`src/rtl/mem_word_access.sv`:
```
// mem_word_access
//   Sequences one 16-bit CPU load/store into two byte accesses on a
//   byte-wide memory with a combinational read port: low byte at addr,
//   high byte at addr+1 (little-endian, address wraps modulo 2^ADDR_WIDTH).
//
//   Optional build macro: MEM_WORD_ACCESS_BYTE_EN
//     Adds input byte_sel (latched with req). byte_sel=1 performs a
//     single low-byte access (LO -> DONE); loads return {8'h00, byte}.
//
// Ports
//   clk, rst          clock / asynchronous active-high reset
//   req, we           request (sampled in IDLE only), 1=store 0=load
//   addr, wdata       low-byte address and store data, latched with req
//   rdata             load result, held until the next load completes
//   busy, done        busy while not IDLE; done pulses one cycle per access
//   mem_addr, mem_din memory address / write data
//   mem_read, mem_write memory strobes
//   mem_dout          memory read data (only sampled while mem_read=1)
module mem_word_access #(
  parameter int unsigned ADDR_WIDTH = 16
) (
  input  logic                  clk,
  input  logic                  rst,
  input  logic                  req,
  input  logic                  we,
  input  logic [ADDR_WIDTH-1:0] addr,
  input  logic [15:0]           wdata,
`ifdef MEM_WORD_ACCESS_BYTE_EN
  input  logic                  byte_sel,
`endif
  output logic [15:0]           rdata,
  output logic                  busy,
  output logic                  done,
  output logic [ADDR_WIDTH-1:0] mem_addr,
  output logic [7:0]            mem_din,
  output logic                  mem_read,
  output logic                  mem_write,
  input  logic [7:0]            mem_dout
);

  typedef enum logic [1:0] {
    IDLE = 2'd0,
    LO   = 2'd1,
    HI   = 2'd2,
    DONE = 2'd3
  } state_t;

  state_t                  state;
  state_t                  state_nxt;

  logic [ADDR_WIDTH-1:0]   addr_l;
  logic [15:0]             wdata_l;
  logic                    we_l;
  logic [7:0]              rdata_tmp;
  logic                    byte_only;

`ifdef MEM_WORD_ACCESS_BYTE_EN
  logic                    byte_sel_l;

  always_ff @(posedge clk or posedge rst) begin
    if (rst) begin
      byte_sel_l <= 1'b0;
    end else if (state == IDLE && req) begin
      byte_sel_l <= byte_sel;
    end
  end

  assign byte_only = byte_sel_l;
`else
  assign byte_only = 1'b0;
`endif

  // State register
  always_ff @(posedge clk or posedge rst) begin
    if (rst) begin
      state <= IDLE;
    end else begin
      state <= state_nxt;
    end
  end

  // Next-state logic
  always_comb begin
    state_nxt = state;
    case (state)
      IDLE:    if (req) state_nxt = LO;
      LO:      state_nxt = byte_only ? DONE : HI;
      HI:      state_nxt = DONE;
      DONE:    state_nxt = IDLE;
      default: state_nxt = IDLE;
    endcase
  end

  // Request latch and read-data capture. mem_dout is only looked at in
  // LO/HI of a load, so an undriven bus elsewhere never reaches rdata, and
  // rdata only changes when the final byte of a load arrives.
  always_ff @(posedge clk or posedge rst) begin
    if (rst) begin
      addr_l    <= '0;
      wdata_l   <= '0;
      we_l      <= 1'b0;
      rdata_tmp <= '0;
      rdata     <= '0;
    end else begin
      if (state == IDLE && req) begin
        addr_l  <= addr;
        wdata_l <= wdata;
        we_l    <= we;
      end
      if (state == LO && !we_l) begin
        if (byte_only) begin
          rdata <= {8'h00, mem_dout};
        end else begin
          rdata_tmp <= mem_dout;
        end
      end
      if (state == HI && !we_l) begin
        rdata <= {mem_dout, rdata_tmp};
      end
    end
  end

  // Output decode; memory strobes are only active in LO/HI and mem_din is
  // zero whenever no write is in progress.
  always_comb begin
    busy      = (state != IDLE);
    done      = (state == DONE);
    mem_addr  = addr_l;
    mem_din   = '0;
    mem_read  = 1'b0;
    mem_write = 1'b0;
    case (state)
      LO: begin
        mem_read  = ~we_l;
        mem_write = we_l;
        mem_din   = we_l ? wdata_l[7:0] : '0;
      end
      HI: begin
        mem_addr  = addr_l + ADDR_WIDTH'(1);
        mem_read  = ~we_l;
        mem_write = we_l;
        mem_din   = we_l ? wdata_l[15:8] : '0;
      end
      default: ;
    endcase
  end

endmodule

```
`config.mk`:
```
export PLATFORM = ihp-sg13g2
export DESIGN_NAME = mem_word_access
export DESIGN_NICKNAME = d
export VERILOG_FILES = /design/src/rtl/mem_word_access.sv
export SDC_FILE = /design/constraint.sdc
export NUM_CORES = 1
export LEC_CHECK = 0
export ABC_AREA = 0
export BUFFER_PORTS_ARGS = -buffer_cell sg13g2_buf_1
export CORE_MARGIN = 22
export CORE_UTILIZATION = 57
export CTS_BUF_LIST = sg13g2_buf_2
export CTS_CLUSTER_SIZE = 7
export DETAILED_ROUTE_END_ITERATION = 8
export HOLD_SLACK_MARGIN = 0.1
export MAX_ROUTING_LAYER = Metal4
export PLACE_DENSITY = 0.87
export SETUP_SLACK_MARGIN = 0.1
export SLEW_MARGIN = 20
export SYNTH_ARGS = -nofsm -noshare
export SYNTH_HDL_FRONTEND = slang
export SYNTH_SLANG_ARGS = --single-unit
export TNS_END_PERCENT = 1
```
`constraint.sdc`:
```
create_clock -name clk -period 4 [get_ports clk]
set_clock_uncertainty 0.15 [all_clocks]
set_input_delay 0.8 -clock clk [delete_from_list [all_inputs] [get_ports clk]]
set_output_delay 0.8 -clock clk [all_outputs]
set_load 0.02 [all_outputs]
```
**Word level (Yosys, flattened, before mapping)**

Index checks and enable logic that the tools add are counted.
Widths: inputs -> output; s select.

- Flip-flop bits (word level): 59
- Output and inout bits: 44
- Input port bits: 44
- Word-level logic and storage cells: 28

- Multiplexer cells: 9
- Equal/unequal tests: 4
- Bitwise operators: 1
- Add/subtract/negate cells: 1
- Reduce and logical (&&, ||, !) cells: 7

Operators with widths:

| kind | count |
|---|---|
| $mux 16 | 2 |
| $add 16x1->16 const B | 1 |
| $mux 8 | 2 |
| $pmux 8 s2 | 1 |
| $pmux 2 s4 | 1 |
| $eq 2x2->1 const B | 2 |
| $logic_and 1x1->1 | 3 |
| $eq 2x1->1 const B | 1 |
| $logic_not 2->1 | 1 |
| $mux 1 | 2 |
| $mux 2 | 1 |
| $ne 2x2->1 const B | 1 |
| $reduce_bool 2->1 | 1 |
| $reduce_or 2->1 | 1 |
| $logic_not 1->1 | 1 |
| $not 1->1 | 1 |

**Logic depth before layout (Yosys ltp)**

Gate-level depths: netlist of run 1.

- Depth after elaboration: 3
- Depth in mapped cells: 5
- Depth with buffers taken out: 4

**Worst setup path before layout of run 1**

No wires, ideal clock.

- Path type: flip-flop to output port
- Start point: register addr_l[1]
- End point: output port mem_addr[15]
- Data required time: 3.050 ns
- Buffers on the path: 0
- Arrival time: 1.052 ns
- Cell stages (with the launch flop): 5
- Path slack: 1.998 ns
- Cells stage by stage: dfrbpq_1 nand4_1 nor4_2 nand4_1 xnor2_1

- Word-level cells in the longest chain between the ends: 2

RTL lines:

| item | line | RTL |
|---|---|---|
| from (decl) | 51 | `logic [ADDR_WIDTH-1:0] addr_l;` |
| from (signal assigned) | 106 | `addr_l <= addr;` |
| $add 16x1->16 | 139 | `mem_addr = addr_l + ADDR_WIDTH'(1);` |
| $mux 16 | 132 | `case (state)` |
| to (decl) | 34 | `output logic [ADDR_WIDTH-1:0] mem_addr,` |

Every way passes these cells.

**Worst setup path after layout of run 1**

- Start point: register addr_l[1]
- End point: output port mem_addr[7]

Same word-level chain as after synthesis.

==> flow_summary_export.csv, run 1 <==
group,metric,value,unit
grt,grt_pass1_vias,1974,
timing,drv_fanout,1,
synth,synth_nets,237,
worst_setup_path,worst-path-buf-inv,1,
worst_setup_path,crit_slowest_cell,"nand4_1",
clock_tree,postCtsSetupBuffers,0,
clock_tree,htreeDepth,4,
grt,grt_start_max_net_pins,17,
run_status,violations,"max-fanout violations",
clock_tree,cts.hold.buffers_added,0,
worst_setup_path,timing_worst_setup_path_type,"reg -> out",
final_layout,final_common_cell,"buf_1",
synth,synth_area_leaders,"dfrbpq_1 (61%), mux2_1 (21%), xnor2_1 (3.7%), nor2b_1 (1.9%), a22oi_1 (1.8%)",
min_path,min_to,"state[0]$_DFFE_PP0P_",
pwr,leakage,174,nW
worst_setup_path,startpoint_type,"flip-flop",
die,rows,23,
clock_tree,clkSinkCount,59,
min_path,hold_path_startpoint,"state[0]$_DFFE_PP0P_",
worst_setup_path,cp_max_fo,5,
synth,ys.flop_type,"dfrbpq_1",
timing,rsz0062_at_grt,"false",
detailed_routing,drc_errors,0,
final_layout,layout.nets,353,
clock_tree,cts_buffers,17,
clock_tree,clockBufferDepth,2,
worst_setup_path,worstPathCellList,"nand4_1 -> nor3_1 -> nand3_1 -> xnor2_1 -> buf_1",
detailed_routing,wire_per_inst,28.1,um
die,die_w,135,um
synth,synth_warnings,1,
clock_tree,cts-root-buf,"buf_2",
run_status,status,"complete, but fails checks",
timing,period_needed,2.52,ns
die,nWellTaps,0,
timing,slew_headroom,86.8,%
detailed_routing,drtAntennaViolNets,0,
timing,setup_viol,0,
worst_setup_path,cp_top_family,"simple AND/OR/NAND/NOR gates",
synth,yosysSeqAreaShare,61.1,%
die,initial_core_util,60.0,%
timing,whs,0.153,ns
worst_setup_path,r2r-end,"addr_l[9]$_DFFE_PP0P_",
worst_setup_path,rr_worst_depth,6,
synth,syn_area,4730,sq um
synth,synth_top_area_share,61.1,%
grt,gr-total-overflow,0,
detailed_routing,num_vias,1777,
timing,maxSlewViolCount,0,
final_layout,layout_common_cells,"buf_1 (106), dfrbpq_1 (59), mux2_1 (56)",
timing,finalCritPeriodShare,63.1,%
synth,syn_avg_cell_area,24.5,sq um
worst_setup_path,worstPathRequired,3.05,ns
grt,track_usage,9.77,%
grt,antenna_found_initial,0,
detailed_routing,wirelength,8.76,mm
synth,syn_inst,193,
final_layout,area_growth,18.6,%
clock_tree,clkLatencyLatePin,0.31,ns
worst_setup_path,arrival,1.57,ns
die,pin_count,88,
synth,yosysUniqueCellTypes,22,
worst_setup_path,critPathMaxStageDelay,0.32,ns
die,die_area,18300,sq um
timing,fin_tns_setup,0,ns
min_path,hold_path.class,"reg -> reg",
timing,hold_violations,0,
clock_tree,cts_tree,"built",
die,die-height,135,um
timing,tightest_slew,0.331,ns
min_path,min_path_cells,1,
grt,grt_pass1_wl,13.5,mm
synth,ys_seq_elements,59,
die,coreArea,7890,sq um
timing,max_freq,396,MHz
pwr,power_density,412,nW/um^2
job,cap_violations,0,
synth,yosys.area.top_type,"dfrbpq_1",
placement,gp_congestion,0.745,
final_layout,n_antenna_cell,0,
placement,portBuffers,87,
worst_setup_path,reg2reg_slack,2.49,ns
detailed_routing,vias_per_cell,5.70,
detailed_routing,drt_iter0_markers,77,
clock_tree,cts_resized,0,
worst_setup_path,r2r-start,"state[0]$_DFFE_PP0P_",
detailed_routing,dr.pass1.iters,4,
placement,place_hpwl,7.12,mm
final_layout,layout-drive-gt1-share,7.05,%
pwr,peakVddDrop,2.99,mV
clock_tree,cts.clk_slew.worst_paths,0.05,ns
worst_setup_path,endpoint_kind,"output pin",
## power breakdown
part	internal [mW]	switching, mW
Clock	0.0858	0.130
Sequential	1.21	0.140
Combinational	0.379	0.369
Total	1.67	0.639
## cell type report
class	instances	area, sq um
clock buffers	17	154
clock inverters	5	27.2
fillers	352	2280
inverters	4	21.8
multi-input cells	121	1750
flip-flops and latches	59	2890
repair buffers	106	769
## worst reg2reg max path, stage delays in order (launching register included)
cell,delay (ns)
dfrbpq_1,0.23
or2_1,0.11
or2_1,0.10
buf_1,0.18
buf_1,0.21
buf_1,0.21
mux2_1,0.20
## registers in the layout, indices dropped and copies added, names as in the netlist
| signal | flops |
|---|---|
| rdata_tmp | 8 |
| state | 2 |
| rdata | 16 |
| we_l | 1 |
| wdata_l | 16 |
| addr_l | 16 |
## kinds of logic (layout without fill, tap and decap cells)
| logic type | Yosys count | after routing | share of synthesized area [%] |
|---|---|---|---|
| XOR/XNOR | 16 | 16 | 4.91 |
| buffers and inverters | 13 | 132 | 1.92 |
| AND/OR/NAND/NOR | 39 | 39 | 8.13 |
| flip-flops | 59 | 59 | 61.1 |
| multiplexers | 57 | 57 | 21.9 |
| AO/OA/AOI/OAI | 9 | 9 | 2.03 |
## metrics by stage
| stage | worst slack, ns | cell area [sq um] | utilization, % | cells | power (mW) |
|---|---|---|---|---|---|
| finish | 1.48 | 5610 | 71.2 | 312 | 2.31 |
| global route | 1.28 | 5610 | 71.2 | 312 | 2.43 |
| CTS | 1.47 | 5610 | 71.2 | 312 | 2.33 |
| detailed placement | 1.82 | 5430 | 68.9 | 290 | 2.12 |
| global placement | 1.86 | 5430 | 68.9 | 290 | 2.10 |
| floorplan | 1.81 | 4730 | - | 193 | 1.88 |
## Yosys cell counts (4+ instances only)
library cell  number
nand4_1            5
a22oi_1            8
inv_1              4
buf_1              7
xor2_1             4
mux2_1            56
nand3_1            5
dfrbpq_1          59
nand2_1            5
or2_1              4
nor2b_1           10
xnor2_1           12
## per-layer routing
layer	part of all wire [%]	routed length, um	track usage, %
Metal2	51	4490	17.0
Metal3	48	4220	11.7
Metal4	0.56	49	0
Metal5	0	0	-
## how the worst max path moves through the flow
stage / from / end / slack (ns) / depth (start not counted)
after floorplan: rst / addr_l[0]$_DFFE_PP0P_ / 1.81 / 1
after global placement: addr_l[0]$_DFFE_PP0P_ / mem_addr[15] / 1.86 / 5
after detailed placement: addr_l[1]$_DFFE_PP0P_ / mem_addr[15] / 1.82 / 5
after CTS: addr_l[1]$_DFFE_PP0P_ / mem_addr[15] / 1.47 / 5
after global routing: addr_l[1]$_DFFE_PP0P_ / mem_addr[15] / 1.28 / 5
final: addr_l[1]$_DFFE_PP0P_ / mem_addr[7] / 1.48 / 5
Power figures use the tool's default switching activity.
==> inputs of run 2 (changes only) <==
--- a/config.mk
+++ b/config.mk
@@ -8,13 +8,13 @@
 export ABC_AREA = 0
 export BUFFER_PORTS_ARGS = -buffer_cell sg13g2_buf_1
 export CORE_MARGIN = 22
-export CORE_UTILIZATION = 57
+export CORE_UTILIZATION = 53
 export CTS_BUF_LIST = sg13g2_buf_2
 export CTS_CLUSTER_SIZE = 7
 export DETAILED_ROUTE_END_ITERATION = 8
 export HOLD_SLACK_MARGIN = 0.1
 export MAX_ROUTING_LAYER = Metal4
-export PLACE_DENSITY = 0.87
+export PLACE_DENSITY = 0.81
 export SETUP_SLACK_MARGIN = 0.1
 export SLEW_MARGIN = 20
 export SYNTH_ARGS = -nofsm -noshare
==> constraint.sdc (replaced) <==
create_clock -name clk -period 2.4 [get_ports clk]
set_clock_uncertainty 0.15 [all_clocks]
set_input_delay 0.48 -clock clk [delete_from_list [all_inputs] [get_ports clk]]
set_output_delay 0.48 -clock clk [all_outputs]
set_load 0.02 [all_outputs]
==> flow_summary_export.csv, run 2 (synthesis gave the netlist of run 1 again) <==
group,metric,value,unit
die,die_w,138,um
clock_tree,clockBufferDepth,2,
run_status,status,"complete, but fails checks",
placement,place_hpwl,7.08,mm
final_layout,final_common_cell,"buf_1",
grt,grt_pass1_wl,13.3,mm
detailed_routing,vias_per_cell,5.65,
worst_setup_path,arrival,1.48,ns
timing,setup_viol,0,
final_layout,layout-drive-gt1-share,8.92,%
timing,finalCritPeriodShare,87.7,%
grt,gr-total-overflow,0,
detailed_routing,wire_per_inst,27.9,um
clock_tree,htreeDepth,4,
grt,grt_start_max_net_pins,17,
final_layout,layout_common_cells,"buf_1 (102), dfrbpq_1 (59), mux2_1 (56)",
timing,fin_tns_setup,0,ns
clock_tree,postCtsSetupBuffers,0,
worst_setup_path,startpoint_type,"flip-flop",
run_status,violations,"max-fanout violations",
clock_tree,cts.clk_slew.worst_paths,0.05,ns
detailed_routing,wirelength,8.76,mm
die,pin_count,88,
final_layout,reg_top3,"addr_l x16, rdata x16, wdata_l x16",
final_layout,n_antenna_cell,0,
clock_tree,clkLatencyLatePin,0.33,ns
die,nWellTaps,0,
clock_tree,cts_tree,"built",
timing,hold_violations,0,
detailed_routing,drc_errors,0,
clock_tree,cts.hold.buffers_added,0,
pwr,leakage,209,nW
pwr,peakVddDrop,5.79,mV
timing,max_freq,475,MHz
detailed_routing,drt_iter0_markers,97,
worst_setup_path,endpoint_kind,"output pin",
job,cap_violations,0,
timing,period_needed,2.11,ns
clock_tree,cts_buffers,17,
timing,tightest_slew,0.392,ns
placement,post-place-ws,0.509,ns
worst_setup_path,timing_worst_setup_path_type,"reg -> out",
placement,portBuffers,87,
final_layout,area_growth,19.3,%
detailed_routing,drtAntennaViolNets,0,
grt,antenna_found_initial,0,
timing,slew_headroom,84.3,%
placement,gp_congestion,0.667,
pwr,power_density,684,nW/um^2
timing,maxSlewViolCount,0,
grt,track_usage,9.03,%
final_layout,layout.nets,355,
detailed_routing,num_vias,1774,
die,coreArea,8530,sq um
worst_setup_path,worstPathRequired,1.77,ns
clock_tree,clkSinkCount,59,
die,initial_core_util,55.4,%
timing,drv_fanout,1,
detailed_routing,dr.pass1.iters,4,
die,die-height,138,um
worst_setup_path,cp_max_fo,6,
die,die_area,19200,sq um
die,rows,24,
min_path,hold_path.class,"reg -> reg",
grt,grt_pass1_vias,1954,
clock_tree,cts-root-buf,"buf_2",
timing,rsz0062_at_grt,"false",
clock_tree,cts_resized,0,
timing,setup_ws,0.295,ns
[run 2: cell types whose count changed in the layout (fill, tap and decap cells not counted), sizes merged]
cell  previous run  this run
buf            123       125
[run 2: area by class of cell]
type	count	area (sq um)
clock buffers	17	154
clock inverters	5	27.2
fillers	428	2890
inverters	4	21.8
multi-input cells	121	1750
flip-flops and latches	59	2890
repair buffers	108	800
[run 2: routing by layer]
metal / wire length [um] / share of wire (%) / global-route usage (%)
Metal2: 4880 / 56 / 16.7
Metal3: 3850 / 44 / 10.1
Metal4: 28 / 0.32 / 0
Metal5: 0 / 0 / -
[run 2: worst max-delay path: stages (launching register included)]
cell,delay (ns)
dfrbpq_1,0.24
nand4_1,0.13
buf_4,0.11
nor4_2,0.23
nand4_1,0.19
xnor2_1,0.10
buf_1,0.14
[run 2: path summary, 6_finish.rpt]
check                                    startpoint                       end  slack (ns)  depth (start not counted)
min in group asynchronous                       rst     rdata[14]$_DFFE_PP0P_        0.26                          2
hold / removal             rdata_tmp[5]$_DFFE_PP0P_      rdata[5]$_DFFE_PP0P_        0.17                          1
setup / recovery              addr_l[0]$_DFFE_PP0P_              mem_addr[15]        0.29                          6
setup reg to reg               state[0]$_DFFE_PP0P_  rdata_tmp[4]$_DFFE_PP0P_        0.96                          4
max in group asynchronous                       rst      rdata[1]$_DFFE_PP0P_        1.27                          5
hold reg to reg            rdata_tmp[5]$_DFFE_PP0P_      rdata[5]$_DFFE_PP0P_        0.17                          1
[run 2: where the power goes]
group | switching, mW | internal (mW)
logic | 0.630 | 0.637
registers | 0.224 | 2.01
clock network | 0.217 | 0.143
total | 1.07 | 2.79
[run 2: metrics by stage]
step / instances / power (mW) / utilization, % / hold slack [ns] / area [sq um]
2_1_floorplan: 193 / 3.13 / - / 0.117 / 4730
3_3_place_gp: 290 / 3.50 / 63.7 / 0.132 / 5440
3_5_place_dp: 290 / 3.54 / 63.7 / 0.154 / 5440
4_1_cts: 312 / 3.89 / 65.9 / 0.166 / 5620
5_1_grt: 314 / 4.06 / 66.1 / 0.141 / 5640
6_report: 314 / 3.86 / 66.1 / 0.167 / 5640
==> inputs of run 3 (changes only) <==
--- a/config.mk
+++ b/config.mk
@@ -6,7 +6,7 @@
 export NUM_CORES = 1
 export LEC_CHECK = 0
 export ABC_AREA = 0
-export BUFFER_PORTS_ARGS = -buffer_cell sg13g2_buf_1
+export BUFFER_PORTS_ARGS = -buffer_cell sg13g2_buf_2
 export CORE_MARGIN = 22
 export CORE_UTILIZATION = 53
 export CTS_BUF_LIST = sg13g2_buf_2
==> flow_summary_export.csv, run 3 (synthesis gave the netlist of run 1 again) <==
group,metric,value,unit
run_status,status,"complete, but fails checks",
run_status,violations,"max-fanout violations",
min_path,hold_path.class,"reg -> reg",
final_layout,layout_common_cells,"buf_2 (105), dfrbpq_1 (59), mux2_1 (56)",
placement,dp.cells,290,
pwr,leakage,211,nW
timing,period_needed,2.10,ns
pwr,p_clk_share,9.1,%
pwr,power_density,683,nW/um^2
die,die_w,138,um
timing,drv_fanout,1,
final_layout,layout-drive-gt1-share,35.5,%
worst_setup_path,crit_slowest_cell,"dfrbpq_1",
timing,slew_headroom,85.7,%
final_layout,fin_util,67.8,%
detailed_routing,drt_iter0_markers,76,
die,die-height,138,um
worst_setup_path,startpoint_type,"flip-flop",
worst_setup_path,worstPathCellList,"nand4_1 -> buf_4 -> nor4_2 -> nand3_1 -> xnor2_1 -> buf_2",
detailed_routing,drtAntennaViolNets,0,
clock_tree,clockBufferDepth,2,
timing,setup_viol,0,
worst_setup_path,arrival,1.47,ns
worst_setup_path,rr_worst_depth,4,
final_layout,reg_top3,"addr_l x16, rdata x16, wdata_l x16",
final_layout,n_antenna_cell,0,
die,initial_core_util,55.4,%
die,coreArea,8530,sq um
clock_tree,clkSinkCount,59,
timing,max_freq,476,MHz
job,cap_violations,0,
detailed_routing,wire_per_inst,28.5,um
timing,finalCritPeriodShare,87.5,%
grt,gr-total-overflow,0,
timing,rsz0062_at_grt,"false",
placement,portBuffers,87,
timing,maxSlewViolCount,0,
timing,fin_tns_setup,0,ns
clock_tree,htreeDepth,4,
grt,grt_start_max_net_pins,17,
worst_setup_path,timing_worst_setup_path_type,"reg -> out",
detailed_routing,num_vias,1755,
worst_setup_path,r2r-start,"state[0]$_DFFE_PP0P_",
final_layout,area_growth,22.3,%
worst_setup_path,cp_max_fo,6,
worst_setup_path,endpoint_kind,"output pin",
timing,whs,0.156,ns
final_layout,layout.nets,354,
worst_setup_path,crit_path_end,"mem_addr[11]",
worst_setup_path,critPathMaxStageDelay,0.25,ns
worst_setup_path,critPathLaunch,"addr_l[0]$_DFFE_PP0P_",
detailed_routing,wirelength,8.93,mm
placement,gp_congestion,0.669,
detailed_routing,wl_metal2,5.01,mm
grt,track_usage,9.21,%
final_layout,seqCellArea,2890,sq um
clock_tree,cts_tree,"built",
worst_setup_path,r2r-end,"rdata_tmp[1]$_DFFE_PP0P_",
grt,grt_pass1_wl,13.6,mm
grt,antenna_found_initial,0,
pwr,peakVddDrop,9.80,mV
pwr,swShare,27.3,%
detailed_routing,vias_per_cell,5.61,
grt,grt_pass1_vias,2015,
timing,tightest_slew,0.358,ns
die,rows,24,
detailed_routing,wl_metal4,46,um
final_layout,instances_no_fill,313,
pwr,seq_power_share,56.8,%
clock_tree,cts.clk_slew.worst_paths,0.05,ns
pwr,finalPower,3.95,mW
die,nWellTaps,0,
clock_tree,clkLatencyLatePin,0.31,ns
detailed_routing,routed.top_layer,"Metal4",
clock_tree,cts.hold.buffers_added,0,
die,pin_count,88,
detailed_routing,dr.pass1.iters,4,
pwr,comb_power_share,34.1,%
pwr,p_int,2.87,mW
placement,place_hpwl,7.18,mm
clock_tree,cts-root-buf,"buf_2",
worst_setup_path,worstPathRequired,1.77,ns
worst_setup_path,reg2reg_slack,1.00,ns
final_layout,num-fill-cells,393,
die,die_area,19200,sq um
detailed_routing,dr_wl_metal3,3.87,mm
final_layout,multi_input_area,1750,sq um
detailed_routing,drc_errors,0,
timing,hold_violations,0,
final_layout,final_common_cell,"buf_2",
clock_tree,cts_buffers,17,
pwr,p_sw,1.08,mW
run 3: cell count changes in the layout (fill, tap and decap cells not counted), sizes merged:
| cell | previous run | this run |
|---|---|---|
| buf | 125 | 124 |
run 3: what timing repair did:
action	in CTS	in global routing
setup endpoints to repair	0	2
setup buffers	0	1
resized for setup	0	0
run 3: critical path, delay by kind of cell, from the launching register on:
family | cells | cell delay (ns)
simple gates | 3 | 0.55
xor+xnor | 1 | 0.11
buf+inv | 2 | 0.25
flops | 1 | 0.25
run 3: cell type report:
cell class | count | area share, %
clock buffer | 17 | 2.67
clock inverter | 5 | 0.470
inverter | 4 | 0.376
multi-input combinational | 121 | 30.2
sequential | 59 | 50.0
timing repair buffer | 107 | 16.3
run 3: routing by layer:
metal,up-vias,track usage (%)
Metal5,-,-
Metal4,0,0
Metal3,9,10.3
Metal2,786,17.0
Metal1,960,-
run 3: metrics by stage:
step	area [sq um]	setup slack (ns)
floorplan	4730	0.527
global placement	5590	0.573
detailed placement	5590	0.539
CTS	5770	0.185
global route	5790	0.139
finish	5790	0.300
run 3: power by group through the flow:
stage,clock network (mW),registers [mW],logic (mW)
5_1_grt,0.409,2.29,1.46
6_report,0.359,2.24,1.35
3_5_place_dp,0,2.27,1.36
4_1_cts,0.367,2.25,1.37
2_1_floorplan,0,2.27,0.854
3_3_place_gp,0,2.25,1.34
run 3: worst min path at each step:
stage	startpoint	end	slack (ns)	cells past startpoint
2_1_floorplan	state[0]$_DFFE_PP0P_	state[0]$_DFFE_PP0P_	0.12	1
3_3_place_gp	state[0]$_DFFE_PP0P_	state[0]$_DFFE_PP0P_	0.13	1
3_5_place_dp	state[0]$_DFFE_PP0P_	state[0]$_DFFE_PP0P_	0.14	1
4_1_cts	state[0]$_DFFE_PP0P_	state[0]$_DFFE_PP0P_	0.16	1
5_1_grt	addr[15]	addr_l[15]$_DFFE_PP0P_	0.15	2
6_report	state[0]$_DFFE_PP0P_	state[0]$_DFFE_PP0P_	0.16	1
